This run uses the IHP SG13G2 PDK with a modified .lib file. The gates' delay, capacitance and power values were changed, so the results differ from those of the original IHP SG13G2. The other PDK files (.lef, .gds, wire RC) are unchanged.

<file path="config.mk">
export PLATFORM = ihp-sg13g2
export DESIGN_NAME = analog_tx
export DESIGN_NICKNAME = d
export VERILOG_FILES = /design/src/rtl/analog_tx.sv
export SDC_FILE = /design/constraint.sdc
export NUM_CORES = 1
export LEC_CHECK = 0
export BUFFER_PORTS_ARGS = -buffer_cell sg13g2_buf_2
export CAP_MARGIN = 20
export CORE_MARGIN = 20
export CORE_UTILIZATION = 40
export CTS_CLUSTER_DIAMETER = 40
export DETAILED_ROUTE_END_ITERATION = 6
export HOLD_SLACK_MARGIN = 0.03
export LIB_FILES = /design/modified/sg13g2_stdcell_typ_1p20V_25C.lib
export PLACE_DENSITY = 0.65
export SLEW_MARGIN = 10
export SYNTH_ARGS = -nofsm -noshare
export SYNTH_HDL_FRONTEND = slang
export SYNTH_SLANG_ARGS = --single-unit
export TNS_END_PERCENT = 50
</file>
<file path="constraint.sdc">
create_clock -name clk_i -period 2.5 [get_ports clk_i]
set_clock_uncertainty 0.05 [all_clocks]
set_input_delay 0.625 -clock clk_i [delete_from_list [all_inputs] [get_ports clk_i]]
set_output_delay 0.625 -clock clk_i [all_outputs]
set_load 0.01 [all_outputs]
</file>
<file path="src/rtl/analog_tx.sv">
// Return path of the analog macro wrapper: pulses the read wordlines after a compute-finish
// edge, samples the macro spin outputs and offers them downstream over a valid/ready push.
module analog_tx #(
  parameter int NUM_SPIN         = 256,
  parameter int COUNTER_BITWIDTH = 8
) (
  input  logic                        clk_i,
  input  logic                        rst_ni,
  input  logic                        en_i,
  input  logic                        tx_configure_enable_i,
  input  logic [COUNTER_BITWIDTH-1:0] cycle_per_spin_read_i,
  input  logic [NUM_SPIN-1:0]         spin_rwl_strobe_i,
  input  logic                        analog_macro_cmpt_finish_i,
  input  logic [NUM_SPIN-1:0]         spin_analog_i,
  output logic [NUM_SPIN-1:0]         spin_rwl_o,
  output logic                        spin_push_valid_o,
  input  logic                        spin_push_ready_i,
  output logic [NUM_SPIN-1:0]         spin_push_o,
  output logic                        analog_tx_idle_o,
  output logic                        overrun_o
);

  // state | meaning
  // IDLE  | waiting for a compute-finish rising edge; config loads accepted
  // READ  | read wordlines driven, down-counter running to terminal count 1
  // VALID | sampled spin vector offered downstream, waiting for ready

  localparam int CW = COUNTER_BITWIDTH;

  typedef enum logic [1:0] {
    ST_IDLE  = 2'd0,
    ST_READ  = 2'd1,
    ST_VALID = 2'd2
  } state_e;

  state_e              state_q;
  logic [CW-1:0]       cyc_q;
  logic [CW-1:0]       cnt_q;
  logic [NUM_SPIN-1:0] strobe_q;
  logic [NUM_SPIN-1:0] rwl_q;
  logic [NUM_SPIN-1:0] push_q;
  logic                finish_prev_q;
  logic                valid_q;
  logic                overrun_q;

  logic                finish_edge_d;
  logic [CW-1:0]       read_len_d;

  assign finish_edge_d = analog_macro_cmpt_finish_i & ~finish_prev_q;
  // A zero duration still gives a one-cycle read.
  assign read_len_d    = (cyc_q == '0) ? CW'(1) : cyc_q;

  always_ff @(posedge clk_i or negedge rst_ni) begin
    if (!rst_ni) begin
      cyc_q    <= '0;
      strobe_q <= '0;
    end else if (en_i && tx_configure_enable_i && (state_q == ST_IDLE)) begin
      cyc_q    <= cycle_per_spin_read_i;
      strobe_q <= spin_rwl_strobe_i;
    end
  end

  always_ff @(posedge clk_i or negedge rst_ni) begin
    if (!rst_ni) begin
      finish_prev_q <= 1'b0;
    end else begin
      finish_prev_q <= en_i ? analog_macro_cmpt_finish_i : 1'b0;
    end
  end

  always_ff @(posedge clk_i or negedge rst_ni) begin
    if (!rst_ni) begin
      state_q   <= ST_IDLE;
      cnt_q     <= '0;
      rwl_q     <= '0;
      push_q    <= '0;
      valid_q   <= 1'b0;
      overrun_q <= 1'b0;
    end else if (!en_i) begin
      // Abort keeps the last pushed vector so downstream can still inspect it.
      state_q   <= ST_IDLE;
      cnt_q     <= '0;
      rwl_q     <= '0;
      valid_q   <= 1'b0;
      overrun_q <= 1'b0;
    end else begin
      case (state_q)
        ST_IDLE: begin
          if (finish_edge_d) begin
            state_q <= ST_READ;
            cnt_q   <= read_len_d;
            rwl_q   <= strobe_q;
          end
        end
        ST_READ: begin
          if (finish_edge_d) begin
            overrun_q <= 1'b1;
          end
          if (cnt_q == CW'(1)) begin
            push_q  <= spin_analog_i & strobe_q;
            rwl_q   <= '0;
            cnt_q   <= '0;
            valid_q <= 1'b1;
            state_q <= ST_VALID;
          end else begin
            cnt_q <= cnt_q - CW'(1);
          end
        end
        ST_VALID: begin
          if (finish_edge_d) begin
            overrun_q <= 1'b1;
          end
          if (valid_q && spin_push_ready_i) begin
            valid_q <= 1'b0;
            state_q <= ST_IDLE;
          end
        end
        default: begin
          state_q <= ST_IDLE;
          cnt_q   <= '0;
          rwl_q   <= '0;
          valid_q <= 1'b0;
        end
      endcase
    end
  end

  assign spin_rwl_o        = rwl_q;
  assign spin_push_valid_o = valid_q;
  assign spin_push_o       = push_q;
  assign overrun_o         = overrun_q;
  assign analog_tx_idle_o  = (state_q == ST_IDLE);

endmodule

</file>
<file path="ihp-sg13g2_excerpts/config.mk">
# From ihp-sg13g2/config.mk (excerpt)
# The design's config.mk overrides what is set with ?=.
export DONT_USE_CELLS += \
sg13g2_lgcp_1 \
sg13g2_sighold \
sg13g2_slgcp_1 \
sg13g2_dfrbp_2
export MIN_ROUTING_LAYER    ?= Metal2
export MAX_ROUTING_LAYER    ?= Metal5
</file>
<file path="ihp-sg13g2_excerpts/tech.lef">
# From ihp-sg13g2/lef/sg13g2_tech.lef (excerpt)
LAYER Metal2
  TYPE ROUTING ;
  DIRECTION VERTICAL ;
  PITCH 0.48 ;
  WIDTH 0.20 ;
END Metal2
LAYER Metal3
  TYPE ROUTING ;
  DIRECTION HORIZONTAL ;
  PITCH 0.42 ;
  WIDTH 0.20 ;
END Metal3
LAYER Metal4
  TYPE ROUTING ;
  DIRECTION VERTICAL ;
  PITCH 0.48 ;
  WIDTH 0.20 ;
END Metal4
LAYER Metal5
  TYPE ROUTING ;
  DIRECTION HORIZONTAL ;
  PITCH 0.42 ;
  WIDTH 0.20 ;
END Metal5
# From ihp-sg13g2/lef/sg13g2_stdcell.lef (excerpt)
SITE CoreSite
  CLASS CORE ;
  SIZE 0.48 BY 3.78 ;
END CoreSite
</file>
<file path="ihp-sg13g2_excerpts/setRC.tcl">
# From ihp-sg13g2/setRC.tcl (excerpt)
# kohm/um and pF/um, for estimates until the routed wires are extracted.
set_layer_rc -layer Metal2 -resistance 2.53519E-03 -capacitance 1.69121E-04
set_layer_rc -layer Metal3 -resistance 1.54329E-03 -capacitance 1.82832E-04
set_layer_rc -layer Metal4 -resistance 6.31424E-04 -capacitance 1.66454E-04
set_layer_rc -layer Metal5 -resistance 6.84051E-04 -capacitance 8.57431E-05
set_wire_rc -signal -resistance 2.07259E-03 -capacitance 1.73072E-04
set_wire_rc -clock -resistance 2.48603E-03 -capacitance 1.44812E-04
</file>
<file path="ihp-sg13g2_excerpts/modified/cells.lib">
/* modified .lib: these are not the original PDK's values */
/* Excerpt of the modified library that the flow read. It holds, for a selection of cell families,
   the type with the most total area after synthesis of run 1. Some cells of the worst setup path
   after synthesis of run 1 are included. Delay tables are given for some arcs of that path, cut to
   the rows and columns near its slews and loads. Where several tables fit an arc's edges, the
   slowest sets its delay; tables that set no delay on this path are left out. Further tables are
   examples, with their first few index points only. Everything else is left out. */
/* /design/modified/sg13g2_stdcell_typ_1p20V_25C.lib (modified) */
library (sg13g2_stdcell_typ_1p20V_25C) {
  delay_model : table_lookup;
  capacitive_load_unit (1,pf);
  leakage_power_unit : "1pW";
  time_unit : "1ns";
  voltage_unit : "1V";
  nom_voltage : 1.2;
  power_lut_template (POWER_7x7ds1) {
    variable_1 : input_transition_time;
    variable_2 : total_output_net_capacitance;
  }
  lu_table_template (TIMING_DELAY_7x7ds1) {
    variable_1 : input_net_transition;
    variable_2 : total_output_net_capacitance;
  }
  power_lut_template (passive_POWER_7x1ds1) {
    variable_1 : input_transition_time;
  }
  cell (sg13g2_a21o_1) {
    area : 12.7008;
    cell_leakage_power : 148.798;
    pin (X) {
      direction : "output";
      function : "((A1*A2)+B1)";
      max_capacitance : 0.3;
      timing () {
        related_pin : "A1";
        timing_sense : positive_unate;
        timing_type : combinational;
        cell_rise (TIMING_DELAY_7x7ds1) {
          index_1 ("0.0186, 0.0966");
          index_2 ("0.001, 0.0234");
          values ( \
            "0.0702688, 0.13177", \
            "0.101479, 0.163089" \
          );
        }
      }
    }
    pin (A1) {
      direction : "input";
      capacitance : 0.00233712;
    }
    pin (A2) {
      direction : "input";
      capacitance : 0.00241431;
    }
    pin (B1) {
      direction : "input";
      capacitance : 0.0022632;
    }
  }
  cell (sg13g2_and2_1) {
    area : 9.072;
    cell_leakage_power : 66.0528;
    pin (X) {
      direction : "output";
      function : "(A*B)";
      max_capacitance : 0.3;
      internal_power () {
        related_pin : "B";
        rise_power (POWER_7x7ds1) {
          index_1 ("0.0186, 0.0966");
          index_2 ("0.001, 0.0234, 0.039");
          values ( \
            "0.00572132, 0.006016, 0.00601772", \
            "0.00554082, 0.0058046, 0.00587514" \
          );
        }
      }
    }
    pin (A) {
      direction : "input";
      capacitance : 0.00254256;
    }
    pin (B) {
      direction : "input";
      capacitance : 0.00253612;
    }
  }
  cell (sg13g2_and3_1) {
    area : 12.7008;
    pin (X) {
      direction : "output";
      function : "(A*B*C)";
      max_capacitance : 0.3;
      timing () {
        related_pin : "A";
        timing_sense : positive_unate;
        timing_type : combinational;
        cell_rise (TIMING_DELAY_7x7ds1) {
          index_1 ("0.0186, 0.0966");
          index_2 ("0.001, 0.0234");
          values ( \
            "0.0961934, 0.177094", \
            "0.130219, 0.211665" \
          );
        }
      }
    }
    pin (A) {
      direction : "input";
      capacitance : 0.00253572;
    }
    pin (B) {
      direction : "input";
      capacitance : 0.00251441;
    }
    pin (C) {
      direction : "input";
      capacitance : 0.00252248;
    }
  }
  cell (sg13g2_buf_1) {
    area : 7.2576;
    pin (X) {
      direction : "output";
      function : "A";
      max_capacitance : 0.3;
      timing () {
        related_pin : "A";
        timing_sense : positive_unate;
        timing_type : combinational;
        cell_rise (TIMING_DELAY_7x7ds1) {
          index_1 ("0.0186, 0.0966, 0.174");
          index_2 ("0.001, 0.0234, 0.039");
          values ( \
            "0.0367787, 0.0853331, 0.117579", \
            "0.061401, 0.110429, 0.142727", \
            "0.0768031, 0.126376, 0.158614" \
          );
        }
      }
    }
    pin (A) {
      direction : "input";
      capacitance : 0.00196915;
    }
  }
  cell (sg13g2_buf_16) {
    area : 45.36;
    cell_leakage_power : 775.818;
    pin (X) {
      direction : "output";
      function : "A";
      max_capacitance : 4.8;
      timing () {
        related_pin : "A";
        timing_sense : positive_unate;
        timing_type : combinational;
        cell_fall (TIMING_DELAY_7x7ds1) {
          index_1 ("0.0186, 0.0966");
          index_2 ("0.001, 0.3744, 0.624");
          values ( \
            "0.0467109, 0.0958744, 0.122331", \
            "0.0741162, 0.124237, 0.150628" \
          );
        }
      }
    }
    pin (A) {
      direction : "input";
      capacitance : 0.0148334;
    }
  }
  cell (sg13g2_buf_2) {
    area : 9.072;
    pin (X) {
      direction : "output";
      function : "A";
      max_capacitance : 0.6;
      timing () {
        related_pin : "A";
        timing_sense : positive_unate;
        timing_type : combinational;
        cell_rise (TIMING_DELAY_7x7ds1) {
          index_1 ("0.0186, 0.0966");
          index_2 ("0.001, 0.0468");
          values ( \
            "0.0414905, 0.0933895", \
            "0.0691962, 0.121895" \
          );
        }
      }
    }
    pin (A) {
      direction : "input";
      capacitance : 0.00227876;
    }
  }
  cell (sg13g2_buf_4) {
    area : 14.5152;
    pin (X) {
      direction : "output";
      function : "A";
      max_capacitance : 1.2;
      timing () {
        related_pin : "A";
        timing_sense : positive_unate;
        timing_type : combinational;
        cell_fall (TIMING_DELAY_7x7ds1) {
          index_1 ("0.0186, 0.0966");
          index_2 ("0.001, 0.0936, 0.156");
          values ( \
            "0.046209, 0.093718, 0.119924", \
            "0.0738854, 0.122141, 0.148462" \
          );
        }
      }
    }
    pin (A) {
      direction : "input";
      capacitance : 0.00322087;
    }
  }
  cell (sg13g2_dfrbpq_1) {
    area : 48.9888;
    cell_leakage_power : 342.046;
    pin (Q) {
      direction : "output";
      function : "IQ";
      max_capacitance : 0.3;
      timing () {
        related_pin : "CLK";
        timing_sense : non_unate;
        timing_type : rising_edge;
        cell_rise (TIMING_DELAY_7x7ds1) {
          index_1 ("0.0186, 0.0966");
          index_2 ("0.001, 0.0234");
          values ( \
            "0.12036, 0.170598", \
            "0.14929, 0.199971" \
          );
        }
      }
    }
    pin (CLK) {
      direction : "input";
      capacitance : 0.00318513;
      internal_power () {
        rise_power (passive_POWER_7x1ds1) {
          index_1 ("0.0186, 0.0966, 0.174");
          values ( \
            "0.0101631, 0.00980766, 0.00983195" \
          );
        }
      }
    }
    pin (D) {
      direction : "input";
      capacitance : 0.00163256;
    }
    pin (RESET_B) {
      direction : "input";
      capacitance : 0.00584966;
    }
    ff (IQ,IQN) {
      clear : "RESET_B'";
      clocked_on : "CLK";
      next_state : "D";
    }
  }
  cell (sg13g2_inv_1) {
    area : 5.4432;
    cell_leakage_power : 32.1316;
    pin (Y) {
      direction : "output";
      function : "!(A)";
      max_capacitance : 0.3;
      timing () {
        related_pin : "A";
        timing_sense : negative_unate;
        timing_type : combinational;
        cell_rise (TIMING_DELAY_7x7ds1) {
          index_1 ("0.0186, 0.0966, 0.174");
          index_2 ("0.001, 0.0234, 0.039");
          values ( \
            "0.0281736, 0.116309, 0.175548", \
            "0.0545718, 0.174509, 0.236109", \
            "0.0677592, 0.220611, 0.289395" \
          );
        }
      }
    }
    pin (A) {
      direction : "input";
      capacitance : 0.00335492;
    }
  }
  cell (sg13g2_mux2_1) {
    area : 18.144;
    cell_leakage_power : 194.608;
    pin (X) {
      direction : "output";
      function : "(!S*A0)+(S*A1)";
      max_capacitance : 0.3;
      timing () {
        related_pin : "S";
        timing_sense : negative_unate;
        timing_type : combinational;
        when : "(A0 * !A1)";
        cell_rise (TIMING_DELAY_7x7ds1) {
          index_1 ("0.0186, 0.0966");
          index_2 ("0.001, 0.0234");
          values ( \
            "0.127118, 0.203284", \
            "0.163749, 0.24003" \
          );
        }
      }
      internal_power () {
        related_pin : "S";
        rise_power (POWER_7x7ds1) {
          index_1 ("0.0186, 0.0966, 0.174");
          index_2 ("0.001, 0.0234, 0.039");
          values ( \
            "0.00608144, 0.00633644, 0.00635486", \
            "0.00602024, 0.00626231, 0.00630144", \
            "0.00599933, 0.00619397, 0.00623524" \
          );
        }
      }
    }
    pin (A0) {
      direction : "input";
      capacitance : 0.00322544;
    }
    pin (A1) {
      direction : "input";
      capacitance : 0.00334615;
    }
    pin (S) {
      direction : "input";
      capacitance : 0.00585836;
    }
  }
  cell (sg13g2_nand2_1) {
    area : 7.2576;
    cell_leakage_power : 56.8719;
    pin (Y) {
      direction : "output";
      function : "!(A*B)";
      max_capacitance : 0.3;
    }
    pin (A) {
      direction : "input";
      capacitance : 0.00337654;
    }
    pin (B) {
      direction : "input";
      capacitance : 0.0034844;
    }
  }
  cell (sg13g2_nand4_1) {
    area : 10.8864;
    pin (Y) {
      direction : "output";
      function : "!(A*B*C*D)";
      max_capacitance : 0.3;
      timing () {
        related_pin : "B";
        timing_sense : negative_unate;
        timing_type : combinational;
        cell_fall (TIMING_DELAY_7x7ds1) {
          index_1 ("0.0186, 0.0966");
          index_2 ("0.001, 0.0234");
          values ( \
            "0.0861801, 0.30153", \
            "0.117496, 0.340282" \
          );
        }
      }
    }
    pin (A) {
      direction : "input";
      capacitance : 0.00335911;
    }
    pin (B) {
      direction : "input";
      capacitance : 0.0035221;
    }
    pin (C) {
      direction : "input";
      capacitance : 0.00354401;
    }
    pin (D) {
      direction : "input";
      capacitance : 0.00350923;
    }
  }
  cell (sg13g2_nor2_1) {
    area : 7.2576;
    cell_leakage_power : 60.5342;
    pin (Y) {
      direction : "output";
      function : "!(A+B)";
      max_capacitance : 0.3;
      timing () {
        related_pin : "A";
        timing_sense : negative_unate;
        timing_type : combinational;
        cell_rise (TIMING_DELAY_7x7ds1) {
          index_1 ("0.0186, 0.0966");
          index_2 ("0.001, 0.0234");
          values ( \
            "0.0293635, 0.121042", \
            "0.0459274, 0.142828" \
          );
        }
      }
    }
    pin (A) {
      direction : "input";
      capacitance : 0.00383126;
    }
    pin (B) {
      direction : "input";
      capacitance : 0.00367802;
    }
  }
  cell (sg13g2_o21ai_1) {
    area : 9.072;
    cell_leakage_power : 67.1192;
    pin (Y) {
      direction : "output";
      function : "!((A1+A2)*B1)";
      max_capacitance : 0.3;
      timing () {
        related_pin : "A1";
        timing_sense : negative_unate;
        timing_type : combinational;
        cell_rise (TIMING_DELAY_7x7ds1) {
          index_1 ("0.0186, 0.0966, 0.174");
          index_2 ("0.001, 0.0234, 0.039");
          values ( \
            "0.0634994, 0.212446, 0.314435", \
            "0.0905809, 0.24323, 0.345488", \
            "0.10819, 0.269577, 0.372209" \
          );
        }
      }
    }
    pin (A1) {
      direction : "input";
      capacitance : 0.00380985;
    }
    pin (A2) {
      direction : "input";
      capacitance : 0.00377488;
    }
    pin (B1) {
      direction : "input";
      capacitance : 0.00362688;
    }
  }
  cell (sg13g2_or4_1) {
    area : 14.5152;
    cell_leakage_power : 68.26;
    pin (X) {
      direction : "output";
      function : "(A+B+C+D)";
      max_capacitance : 0.3;
      timing () {
        related_pin : "A";
        timing_sense : positive_unate;
        timing_type : combinational;
        cell_rise (TIMING_DELAY_7x7ds1) {
          index_1 ("0.0186, 0.0966");
          index_2 ("0.001, 0.0234");
          values ( \
            "0.082411, 0.167373", \
            "0.134969, 0.219744" \
          );
        }
      }
    }
    pin (A) {
      direction : "input";
      capacitance : 0.00300191;
    }
    pin (B) {
      direction : "input";
      capacitance : 0.00289669;
    }
    pin (C) {
      direction : "input";
      capacitance : 0.00285869;
    }
    pin (D) {
      direction : "input";
      capacitance : 0.00276346;
    }
  }
  cell (sg13g2_xor2_1) {
    area : 14.5152;
    cell_leakage_power : 88.7122;
    pin (X) {
      direction : "output";
      function : "(A^B)";
      max_capacitance : 0.3;
      timing () {
        related_pin : "A";
        timing_sense : non_unate;
        timing_type : combinational;
        cell_rise (TIMING_DELAY_7x7ds1) {
          index_1 ("0.0186, 0.0966");
          index_2 ("0.001, 0.0234");
          values ( \
            "0.0516791, 0.167787", \
            "0.0768588, 0.196915" \
          );
        }
      }
    }
    pin (A) {
      direction : "input";
      capacitance : 0.00603253;
    }
    pin (B) {
      direction : "input";
      capacitance : 0.00539239;
    }
  }
}
</file>
Results with the modified .lib:
== Yosys cells after proc, flatten, opt, wreduce, memory -nomap -nowiden ==
Cells that the tools add are included.

* $add $sub $neg: 1
* Eq/ne operators: 10
* Mux-type cells: 22
* Bitwise logic cells: 3
* Reductions and logical operators: 12

{| class="wikitable"
|+ Operators by type and width
! kind !! count
|-
| 256-bit two-way mux || 3
|-
| 256-bit one-hot mux with 3 select lines || 1
|-
| 256-bit bitwise AND || 1
|-
| 8-bit two-way mux || 4
|-
| 8-bit one-hot mux with 3 select lines || 1
|-
| 3-bit AND reduction || 4
|-
| 8-bit by 1-bit == test with 1-bit output, second input constant || 1
|-
| 8-bit zero test || 1
|-
| 2-bit two-way mux || 4
|-
| 8-bit by 1-bit subtractor with 8-bit output, second input constant || 1
|-
| 1-bit two-way mux || 7
|-
| 2-bit != test, second input constant || 3
|-
| 3-bit != test, second input constant || 2
|-
| 2-bit one-hot mux with 3 select lines || 1
|-
| 2-bit AND reduction || 2
|-
| 1-bit logical AND || 3
|-
| 3-bit by 2-bit != test with 1-bit output, second input constant || 1
|-
| 1-bit one-hot mux with 3 select lines || 1
|-
| 2-bit by 1-bit == test with 1-bit output, second input constant || 1
|-
| 2-bit == test, second input constant || 1
|-
| 2-bit zero test || 1
|-
| 2-bit by 1-bit != test with 1-bit output, second input constant || 1
|-
| 2-bit OR reduction || 1
|-
| 1-bit bitwise AND || 1
|-
| 1-bit NOT || 1
|}

* Flip-flop bits (word level): 789
* Bits of input ports: 526
* Output and inout bits: 515
* Logic and storage cells: 57

== Logic depth before layout (Yosys ltp) ==
Gate-level depths: netlist of run 1.

* Word-level depth: 5
* Mapped depth: 9

== Worst setup path before layout of run 1 ==
Ideal clock, no wire load.

* Path type: input-to-reg
* From: input en_i
* To: register push_q[100], in the netlist spin_push_o[100]
* Arrival: 1.339 ns
* Slack: 1.019 ns
* Stages: 8
* Buffers on the path: 5
* Cell sequence: buf_2 and3_1 buf_1 nand4_1 buf_4 buf_16 buf_16 mux2_1

* Word-level cells in the longest chain between the ends: 1

{| class="wikitable"
|+ RTL lines
! item !! line !! text
|-
| from (decl) || 9 || <nowiki>input logic en_i,</nowiki>
|-
| 3-bit AND reduction (no line) || - ||
|-
| to (signal assigned) || 100 || <nowiki>push_q <= spin_analog_i & strobe_q;</nowiki>
|-
| to (decl) || 41 || <nowiki>logic [NUM_SPIN-1:0] push_q;</nowiki>
|}

Every way passes these cells.
A chain may end at the register's enable or synchronous reset.

== Final worst setup path of run 1 ==
* From: input en_i
* To: register strobe_q[235]

* Word-level cells in the longest chain between the ends: 2

{| class="wikitable"
|+ RTL lines
! item !! line !! text
|-
| 1-bit logical AND (2 in series) || 57 || <nowiki>end else if (en_i && tx_configure_enable_i && (state_q == ST_IDLE)) begin</nowiki>
|-
| to (signal assigned) || 59 || <nowiki>strobe_q <= spin_rwl_strobe_i;</nowiki>
|-
| to (decl) || 39 || <nowiki>logic [NUM_SPIN-1:0] strobe_q;</nowiki>
|}

Every way passes these cells.

== Use of the excerpt's cells after synthesis of run 1 ==
{| class="wikitable"
|+ Cells by type
! cell type !! count !! area (µm²)
|-
| dfrbpq_1 || 789 || 38652.2
|-
| mux2_1 || 520 || 9434.9
|-
| and2_1 || 514 || 4663.0
|-
| a21o_1 || 257 || 3264.1
|-
| buf_16 || 27 || 1224.7
|-
| buf_2 || 29 || 263.1
|-
| buf_4 || 18 || 261.3
|-
| buf_1 || 32 || 232.2
|-
| o21ai_1 || 17 || 154.2
|-
| nor2_1 || 8 || 58.1
|-
| nand2_1 || 4 || 29.0
|-
| inv_1 || 3 || 16.3
|-
| or4_1 || 1 || 14.5
|-
| xor2_1 || 1 || 14.5
|-
| and3_1 || 1 || 12.7
|-
| nand4_1 || 1 || 10.9
|-
| other types (15) || 64 || 1012.2
|-
| all cells || 2286 || 59318.0
|}

== Cell delays on the worst setup path before layout of run 1 ==
Ideal clock, no wire load.

* Path type: input-to-reg
* Arrival at the input port: 0.6250 ns

{| class="wikitable"
|+ Arcs
! cell type !! timing arc !! edge in and out !! input transition (ns) !! fanout !! load capacitance (pF) !! cell delay (ns)
|-
| buf_2 || A to X || rise to rise || 0.0000 || 6 || 0.0212 || 0.0577
|-
| and3_1 || A to X || rise to rise || 0.0397 || 1 || 0.0020 || 0.1090
|-
| buf_1 || A to X || rise to rise || 0.0308 || 4 || 0.0127 || 0.0660
|-
| nand4_1 || B to Y || rise to fall || 0.0455 || 1 || 0.0031 || 0.1173
|-
| buf_4 || A to X || fall to fall || 0.0961 || 6 || 0.0645 || 0.1068
|-
| buf_16 || A to X || fall to fall || 0.0473 || 7 || 0.1021 || 0.0702
|-
| buf_16 || A to X || fall to fall || 0.0264 || 10 || 0.0580 || 0.0570
|-
| mux2_1 || S to X || fall to rise || 0.0200 || 1 || 0.0016 || 0.1299
|}

* Arrival: 1.3388 ns
* Data required time: 2.3582 ns
* Slack: 1.0194 ns

Results with the modified .lib:
==> results.py, run 1 <==
metrics = {
    "outcome": {
        "status": "complete, but fails checks",
        "violations": "max-fanout violations",
    },
    "global_routing": {
        "grt_pass1_wl_um": 220000,
        "grt_usage_pct": 11.0,
        "grt_antenna_before_repair": 1,
        "grt_overflow_total": 0,
        "grt_pass1_vias": 24600,
        "grt_max_degree": 17,
    },
    "logic_synthesis": {
        "ys_seq_area_share_pct": 65.2,
        "synth_cells": 2286,
        "synth_area_um2": 59300,
        "synth_area_leaders": "dfrbpq_1 (65%), mux2_1 (16%), and2_1 (7.9%)",
        "synthFlopType": "dfrbpq_1",
        "synth_top_area_share_pct": 65.2,
        "ys_types": 31,
        "synth_nets": 2812,
        "ys_ff_latch": 789,
        "postSynthAreaPerCell_um2": 25.9,
        "synth_area_leader_cell": "dfrbpq_1",
        "yosysWarningCount": 1,
    },
    "floorplan": {
        "die_area_um2": 181000,
        "start_util_pct": 40.4,
        "well_tap_count": 0,
        "core_um2": 147000,
        "die_y_um": 425,
        "rows": 101,
        "io_pins": 1041,
        "die_x_um": 425,
    },
    "critical_path": {
        "worstRegToRegCells": 7,
        "rr_startpoint": "state_q[0]",
        "critPathKind": "in2reg",
        "startpoint_type": "input pin",
        "arrival_ns": 1.92,
        "cp-end-kind": "register",
        "endpoint": "strobe_q[235]",
        "r2r_setup_slack_ns": 0.87,
        "crit_required_ns": 2.62,
        "reg2reg_to": "strobe_q[235]",
        "crit_start": "en_i",
        "worstPathMaxFanout": 8,
    },
    "timing": {
        "slew_violations": 0,
        "min_period_over_period_pct": 71.8,
        "worst_pin_slew_ns": 0.308,
        "final-hold-violation-count": 0,
        "drv_fanout": 1,
        "rsz0062_at_grt": "no",
        "max_freq_mhz": 557,
        "maxSlewHeadroom_pct": 87.7,
        "holdWs_ns": 0.179,
        "period_needed_ns": 1.79,
        "setup_violations": 0,
        "setup_tns_ns": 0,
    },
    "power_and_ir_drop": {
        "peakVddDrop_mv": 16.9,
        "p_leak_nw": 2960,
        "p_total_mw": 41.1,
        "pwr_density_cell_nw_per_um2": 516,
    },
    "placed_design": {
        "routabilityCongestion": 0.670,
        "io_buffers": 1040,
        "dp_hpwl_um": 131000,
    },
    "clock_network": {
        "hold_buffers": 0,
        "clkLatencyLatePin_ns": 0.28,
        "post_cts_resized": 0,
        "clock_path_buffers": 4,
        "post-cts-setup-buffers": 0,
        "clock_sinks": 789,
        "cts_root_buffer": "buf_16",
        "clk_pin_slew_ns": 0.02,
        "htree_levels": 5,
        "cts_inserted_buffers": 196,
        "cts_tree": "done",
    },
    "layout": {
        "area_growth_pct": 34.5,
        "layout-drive-gt1-share_pct": 35.7,
        "fill_cells": 7522,
        "fin_nets": 4263,
        "n_antenna_cell": 0,
    },
    "routing": {
        "wirelength_metal2_um": 82800,
        "via_per_inst": 5.85,
        "ant_nets": 0,
        "wl_um": 159000,
        "vias": 22600,
        "drc": 0,
        "first_pass_iters": 4,
        "wl_per_cell_um": 41.2,
        "route.metal3.wl_um": 73400,
        "first_iter_violations": 1008,
        "dr_wl_metal4_um": 2690,
    },
    "min_path": {
        "hp-class": "reg2reg",
    },
    "flow_run": {
        "maxCapViolations": 0,
    },
}
[critical path, cell delays in order]
cell	delay, ns
buf_2	0.07
nand2b_2	0.08
nor2_2	0.11
and2_1	0.33
buf_2	0.20
buf_1	0.16
buf_2	0.14
mux2_1	0.20
[stage by stage]
step	setup slack [ns]	cells	instance area, um2	utilization (%)
floorplan	1.02	2286	59300	-
global placement	0.411	3539	68700	46.8
detailed placement	0.383	3539	68700	46.8
CTS	0.713	3858	79800	54.3
global route	0.612	3858	79800	54.3
finish	0.706	3858	79800	54.3
[registers in the layout, indices dropped and copies added (netlist names)]
signal,count
state_q,2
cyc_q,8
spin_rwl_o,256
spin_push_o,256
strobe_q,256
finish_prev_q,1
spin_push_valid_o,1
cnt_q,8
overrun_o,1
[cell type report]
class                   instances  area [um2]  area share (%)
inverters                       4        23.6          0.0296
clock buffers                 241       10500            13.1
flip-flops and latches        789       38700            48.5
repair buffers               1386       12000            15.1
clock inverters                78         602           0.755
multi-input cells            1360       18000            22.6
[layer usage]
| metal | share of wire [%] | GRT usage [%] | up-vias |
|---|---|---|---|
| Metal5 | 0.031 | 0 | - |
| Metal1 | - | - | 11500 |
| Metal4 | 1.7 | 0.00917 | 2 |
| Metal3 | 46 | 18.5 | 317 |
| Metal2 | 52 | 26.1 | 10700 |
[Yosys cell counts, drive strengths merged (3+ instances only)]
cell type,n
a21o,257
nor2,9
mux2,520
buf,133
dfrbpq,789
nand2b,3
nor3,4
nor4,3
o21ai,17
a22oi,6
and2,515
nor2b,4
a21oi,11
inv,4
nand2,4
[cell usage in the layout (no fill, tap or decap), types with 3 or more instances in the layout]
cell | netlist | layout
buf_2 | 29 | 1078
dfrbpq_1 | 789 | 789
mux2_1 | 520 | 520
and2_1 | 514 | 514
buf_1 | 32 | 308
a21o_1 | 257 | 257
buf_16 | 27 | 219
inv_2 | 1 | 30
inv_1 | 3 | 29
inv_4 | 0 | 23
buf_8 | 27 | 22
o21ai_1 | 17 | 17
a21oi_1 | 11 | 11
nor2_1 | 8 | 8
a22oi_1 | 6 | 6
nand2_1 | 4 | 4
nor2b_1 | 4 | 4
nor4_1 | 3 | 3
nor3_1 | 3 | 3
[worst min-delay path by stage]
| stage | slack, ns | end | from | cells past startpoint |
|---|---|---|---|---|
| finish | 0.18 | overrun_o | overrun_o | 2 |
| global placement | 0.18 | spin_rwl_o[124] | spin_rwl_o[124] | 1 |
| floorplan | 0.17 | overrun_o | overrun_o | 2 |
| CTS | 0.19 | spin_rwl_o[254] | spin_rwl_o[254] | 1 |
| detailed placement | 0.19 | spin_rwl_o[5] | spin_rwl_o[5] | 1 |
| global route | 0.19 | spin_rwl_o[211] | spin_rwl_o[211] | 1 |
[power breakdown]
part           switching (mW)  total (mW)  internal, mW
clock                    5.16        15.1          9.92
combinational            2.56        4.76          2.20
sequential               1.53        21.3          19.8
total                    9.25        41.1          31.9
[cell families after synthesis]
family / share of synthesized area (%)
AND/OR/NAND/NOR: 8.41
flip-flops: 65.2
XOR/XNOR: 0.0245
multiplexers: 15.9
AO/OA/AOI/OAI: 6.04
buffers and inverters: 4.45
Power figures use the tool's default switching activity.
==> inputs of run 2 (changes only) <==
- PLACE_DENSITY: 0.65 -> 0.68
- clock period: 2.5 -> 1.6 ns (I/O delays scaled with it)
Results with the modified .lib:
==> results.py, run 2 (same netlist as run 1, synthesis figures left out) <==
metrics = {
    "floorplan": {
        "die_area_um2": 181000,
        "io_pins": 1041,
        "core_um2": 147000,
        "well_tap_count": 0,
        "die_y_um": 425,
        "die_x_um": 425,
        "rows": 101,
        "start_util_pct": 40.4,
    },
    "critical_path": {
        "worstPathMaxFanout": 8,
        "crit_start": "cnt_q[2]",
        "r2r_setup_slack_ns": 0.20,
        "endpoint": "spin_push_o[59]",
        "rr_startpoint": "cnt_q[2]",
        "arrival_ns": 1.53,
        "cp-end-kind": "register",
        "worstRegToRegCells": 8,
        "startpoint_type": "register",
        "reg2reg_to": "spin_push_o[59]",
        "critPathKind": "reg2reg",
        "crit_required_ns": 1.73,
    },
    "timing": {
        "setup_slack_ns": 0.196,
        "max_freq_mhz": 712,
        "min_period_over_period_pct": 87.7,
        "period_needed_ns": 1.40,
        "slew_violations": 0,
        "setup_violations": 0,
        "final-hold-violation-count": 0,
        "rsz0062_at_grt": "no",
        "drv_fanout": 1,
        "maxSlewHeadroom_pct": 88.8,
        "holdWs_ns": 0.170,
        "worst_pin_slew_ns": 0.282,
    },
    "global_routing": {
        "grt_usage_pct": 11.0,
        "grt_pass1_wl_um": 220000,
        "grt_overflow_total": 0,
        "grt_max_degree": 17,
        "grt_antenna_before_repair": 0,
        "grt_pass1_vias": 24800,
    },
    "routing": {
        "wl_um": 158000,
        "ant_nets": 0,
        "via_per_inst": 5.93,
        "drc": 0,
        "wl_per_cell_um": 40.8,
        "first_iter_violations": 1100,
        "first_pass_iters": 4,
        "vias": 23000,
    },
    "flow_run": {
        "maxCapViolations": 0,
    },
    "min_path": {
        "hp-start": "overrun_o",
        "hp-class": "reg2reg",
    },
    "outcome": {
        "violations": "max-fanout violations",
        "status": "complete, but fails checks",
    },
    "placed_design": {
        "dp_slack_ns": -0.106,
        "io_buffers": 1040,
        "place_area_um2": 69100,
        "routabilityCongestion": 0.660,
        "dp_hpwl_um": 130000,
    },
    "power_and_ir_drop": {
        "p_leak_nw": 2970,
        "peakVddDrop_mv": 13.0,
        "pwr_density_cell_nw_per_um2": 793,
    },
    "clock_network": {
        "clock_path_buffers": 4,
        "clk_pin_slew_ns": 0.02,
        "cts_tree": "done",
        "cts_root_buffer": "buf_16",
        "cts_inserted_buffers": 190,
        "clkLatencyLatePin_ns": 0.28,
        "post_cts_resized": 0,
        "clock_sinks": 789,
        "htree_levels": 5,
    },
    "layout": {
        "final_common_cell": "buf_2",
        "layout-drive-gt1-share_pct": 36.2,
        "mostFrequentLayoutCells": "buf_2 (1,126), dfrbpq_1 (789), mux2_1 (520), and2_1 (514), buf_1 (303)",
        "postLayoutCoreUtil_pct": 54.1,
        "n_antenna_cell": 0,
        "fin_nets": 4300,
        "area_growth_pct": 33.9,
        "design_area_um2": 79400,
    },
}
run 2: cell types whose count changed in the layout (fill, tap and decap cells not counted), sizes merged:
cell  change
buf      +26
inv       -3
run 2: area by class of cell:
type | count | area, um2
fill | 7432 | 67300
inverter | 4 | 23.6
timing repair buffer | 1429 | 12400
clock buffer | 224 | 9790
sequential | 789 | 38700
clock inverter | 75 | 543
multi-input combinational | 1360 | 18000
run 2: power by group:
part | internal (mW) | switching (mW)
combinational | 3.47 | 4.02
sequential | 30.9 | 2.40
clock | 14.5 | 7.74
total | 48.8 | 14.2
run 2: worst min path at each step:
stage | end | cells after the start | slack (ns)
final | overrun_o | 2 | 0.17
after detailed placement | overrun_o | 2 | 0.16
after global routing | strobe_q[214] | 2 | 0.12
after global placement | overrun_o | 2 | 0.16
after floorplan | overrun_o | 2 | 0.17
after CTS | strobe_q[54] | 2 | 0.1
run 2: metrics by stage:
stage / setup TNS [ns] / std cells / power [mW]
CTS: 0 / 3880 / 63.2
global placement: -8.94 / 3579 / 40.7
detailed placement: -10.49 / 3581 / 40.8
finish: 0 / 3881 / 63.0
global route: 0 / 3881 / 65.0
floorplan: 0 / 2286 / 36.1
run 2: timing repair:
| item | CTS | global route |
|---|---|---|
| hold buffers | 0 | 0 |
| setup buffers | 0 | 1 |
| setup endpoints to repair | 0 | 45 |
run 2: worst max-delay path: stages (launching register included):
cell and delay, ns:
dfrbpq_1 0.17, nor3_2 0.12, and2_2 0.16, nand4_1 0.13, buf_2 0.09, buf_2 0.12
buf_2 0.11, buf_1 0.16, mux2_1 0.19
run 2: routing by layer:
layer   track usage [%]  part of all wire [%]  wire, um
Metal2             26.2                    53     83400
Metal3             18.3                    46     72500
Metal4           0.0458                   1.6      2480
Metal5                0                     0         0
==> inputs of run 3 (changes only) <==
- ABC_AREA: default -> 1
- PLACE_DENSITY: 0.68 -> default
- clock period: 1.6 -> 1.3 ns (I/O delays scaled with it)
Results with the modified .lib:
==> results.py, run 3 <==
metrics = {
    "critical_path": {
        "path_cells": "nor2_2 > nand2_2 > buf_2 > inv_4 > buf_2 > buf_2 > buf_2 > buf_2 > nand2_1 > nor3_2 > nor2_2 > inv_1",
        "slowest_delay_ns": 0.17,
        "arrival_ns": 1.37,
        "worstRegToRegCells": 12,
        "startpoint_type": "register",
        "worstPathMaxFanout": 5,
        "cp-end-kind": "register",
        "r2r_setup_slack_ns": 0.07,
        "crit_start": "state_q[0]",
        "critPathKind": "reg2reg",
        "cpMostUsedCell": "buf_2",
        "reg2reg_to": "spin_rwl_o[88]",
        "crit_required_ns": 1.44,
        "rr_startpoint": "state_q[0]",
        "critPathSlowestCell": "dfrbpq_2",
    },
    "min_path": {
        "hold_depth": 3,
        "hp-class": "in2reg",
        "hp-start": "spin_rwl_strobe_i[40]",
        "holdPathEnd": "strobe_q[40]",
    },
    "power_and_ir_drop": {
        "combPwrFrac_pct": 22.8,
        "seqPwrFrac_pct": 46.5,
        "p_switching_mw": 29.9,
        "p_leak_nw": 3500,
        "peakVddDrop_mv": 27.3,
        "switching_share_pct": 29.3,
        "pwr-share-clk_pct": 30.7,
        "pwr_density_cell_nw_per_um2": 1090,
        "internal-power_mw": 72.0,
    },
    "logic_synthesis": {
        "yosysMostFrequentCell": "dfrbpq_1",
        "postSynthAreaPerCell_um2": 17.4,
        "synth_nets": 4604,
        "synth_area_leaders": "dfrbpq_1 (55%), nand2_1 (5.3%), nor2b_1 (5.1%)",
        "synth_area_um2": 70800,
        "ys_types": 28,
        "ys_ff_latch": 789,
        "ys_seq_area_share_pct": 54.6,
        "synth_area_leader_cell": "dfrbpq_1",
        "ys_top_cells_by_count": "dfrbpq_1 (789), inv_1 (660), nand2_1 (519)",
        "synth_cells": 4078,
        "synth_top_area_share_pct": 54.6,
        "yosysWarningCount": 1,
        "synthFlopType": "dfrbpq_1",
    },
    "floorplan": {
        "die_y_um": 461,
        "rows": 110,
        "core_um2": 175000,
        "start_util_pct": 40.5,
        "io_pins": 1041,
        "die_x_um": 461,
        "well_tap_count": 0,
        "die_area_um2": 212000,
    },
    "layout": {
        "fill_cells": 9586,
        "postLayoutCoreUtil_pct": 53.4,
        "fin_nets": 6330,
        "layout-drive-gt1-share_pct": 41.7,
        "mostFrequentLayoutCells": "buf_2 (1,357), dfrbpq_1 (788), inv_1 (680), nand2_1 (506), nor2b_1 (401)",
        "area_growth_pct": 31.8,
        "final_common_cell": "buf_2",
        "n_antenna_cell": 0,
        "register_area_um2": 38700,
        "design_area_um2": 93300,
        "multi_input_area_um2": 23300,
    },
    "routing": {
        "first_iter_violations": 1576,
        "wl_per_cell_um": 32.3,
        "wl_um": 191000,
        "dr_wl_metal4_um": 5250,
        "route.metal3.wl_um": 84300,
        "via_per_inst": 5.46,
        "vias": 32300,
        "first_pass_iters": 4,
        "drc": 0,
        "ant_nets": 0,
        "wirelength_metal2_um": 101000,
    },
    "clock_network": {
        "htree_levels": 5,
        "clk_pin_slew_ns": 0.02,
        "clock_path_buffers": 4,
        "clock_sinks": 789,
        "cts_root_buffer": "buf_16",
        "cts_inserted_buffers": 216,
        "clkLatencyLatePin_ns": 0.29,
        "cts_tree": "done",
    },
    "timing": {
        "slew_violations": 0,
        "final-hold-violation-count": 0,
        "period_needed_ns": 1.23,
        "maxSlewHeadroom_pct": 91.1,
        "worst_pin_slew_ns": 0.222,
        "min_period_over_period_pct": 94.9,
        "max_freq_mhz": 810,
        "rsz0062_at_grt": "yes",
        "setup_violations": 0,
        "drv_fanout": 1,
    },
    "placed_design": {
        "place_area_um2": 80900,
        "dp_hpwl_um": 159000,
        "io_buffers": 1040,
        "routabilityCongestion": 0.653,
    },
    "global_routing": {
        "grt_pass1_vias": 33500,
        "grt_antenna_before_repair": 1,
        "grt_pass1_wl_um": 271000,
        "grt_overflow_total": 0,
        "grt_max_degree": 17,
        "grt_usage_pct": 11.3,
    },
    "outcome": {
        "status": "complete, but fails checks",
        "violations": "max-fanout violations",
    },
    "flow_run": {
        "maxCapViolations": 0,
    },
}
-- run 3: cells by family after synthesis --
| family | after synthesis | synth area share [%] |
|---|---|---|
| AOI/OAI and AO/OA | 467 | 7.78 |
| xor gates and xnor gates | 2 | 0.0410 |
| buffers and inverters | 959 | 12.7 |
| DFF | 789 | 54.6 |
| muxes | 74 | 1.90 |
| and+or+nand+nor | 1787 | 23.0 |
-- run 3: power by group through the flow --
stage               logic [mW]  clock network (mW)  registers, mW
floorplan                 13.7                   0           47.1
global placement          22.7                   0           47.4
detailed placement        23.0                   0           47.5
CTS                       23.2                31.4           47.4
global route              25.6                32.4           48.2
finish                    23.2                31.2           47.4
-- run 3: cell type report --
type | instances | share of cell area (%)
clock buffer | 272 | 12.4
clock inverter | 62 | 0.513
sequential | 789 | 41.4
multi-input combinational | 2330 | 25.0
timing repair buffer | 1748 | 16.4
inverter | 719 | 4.33
-- run 3: repair_timing --
| action | 4_1_cts | 5_1_grt |
|---|---|---|
| hold buffers | 0 | 0 |
| pin swaps | 1 | 1 |
| setup endpoints to repair | 390 | 441 |
| setup buffers | 2 | 2 |
| resized for setup | 5 | 93 |
-- run 3: per-layer routing --
metal / global-route usage, % / share of wire, % / vias to the layer above
Metal3: 18.2 / 44 / 640
Metal1: - / - / 16700
Metal5: 0 / 0.048 / -
Metal4: 0.173 / 2.8 / 6
Metal2: 27.6 / 53 / 15000
-- run 3: through the flow --
stage / setup TNS (ns) / worst slack [ns] / std cells / hold slack, ns / power [mW]
2_1_floorplan: 0 / 0.168 / 4078 / 0.169 / 60.8
3_3_place_gp: -102.42 / -0.297 / 5579 / 0.185 / 70.0
3_5_place_dp: -113.36 / -0.290 / 5582 / 0.184 / 70.4
4_1_cts: 0 / 0.000517 / 5918 / 0.0407 / 102
5_1_grt: -0.124 / -0.0241 / 5920 / 0.0414 / 106
6_report: 0 / 0.0662 / 5920 / 0.141 / 102
-- run 3: how the worst max path moves through the flow --
stage | to | slack [ns] | cells past startpoint
2_1_floorplan | spin_rwl_o[119] | 0.17 | 11
3_3_place_gp | spin_push_o[233] | -0.30 | 11
3_5_place_dp | spin_push_o[183] | -0.29 | 11
4_1_cts | spin_push_o[233] | 0.0005 | 12
5_1_grt | spin_rwl_o[88] | -0.02 | 12
6_report | spin_rwl_o[88] | 0.07 | 12
-- run 3: critical path, delay by kind of cell (launching register included) --
kind                   cells  cell delay [ns]
buffers and inverters      7             0.53
and+or+nand+nor            5             0.39
DFF                        1             0.17
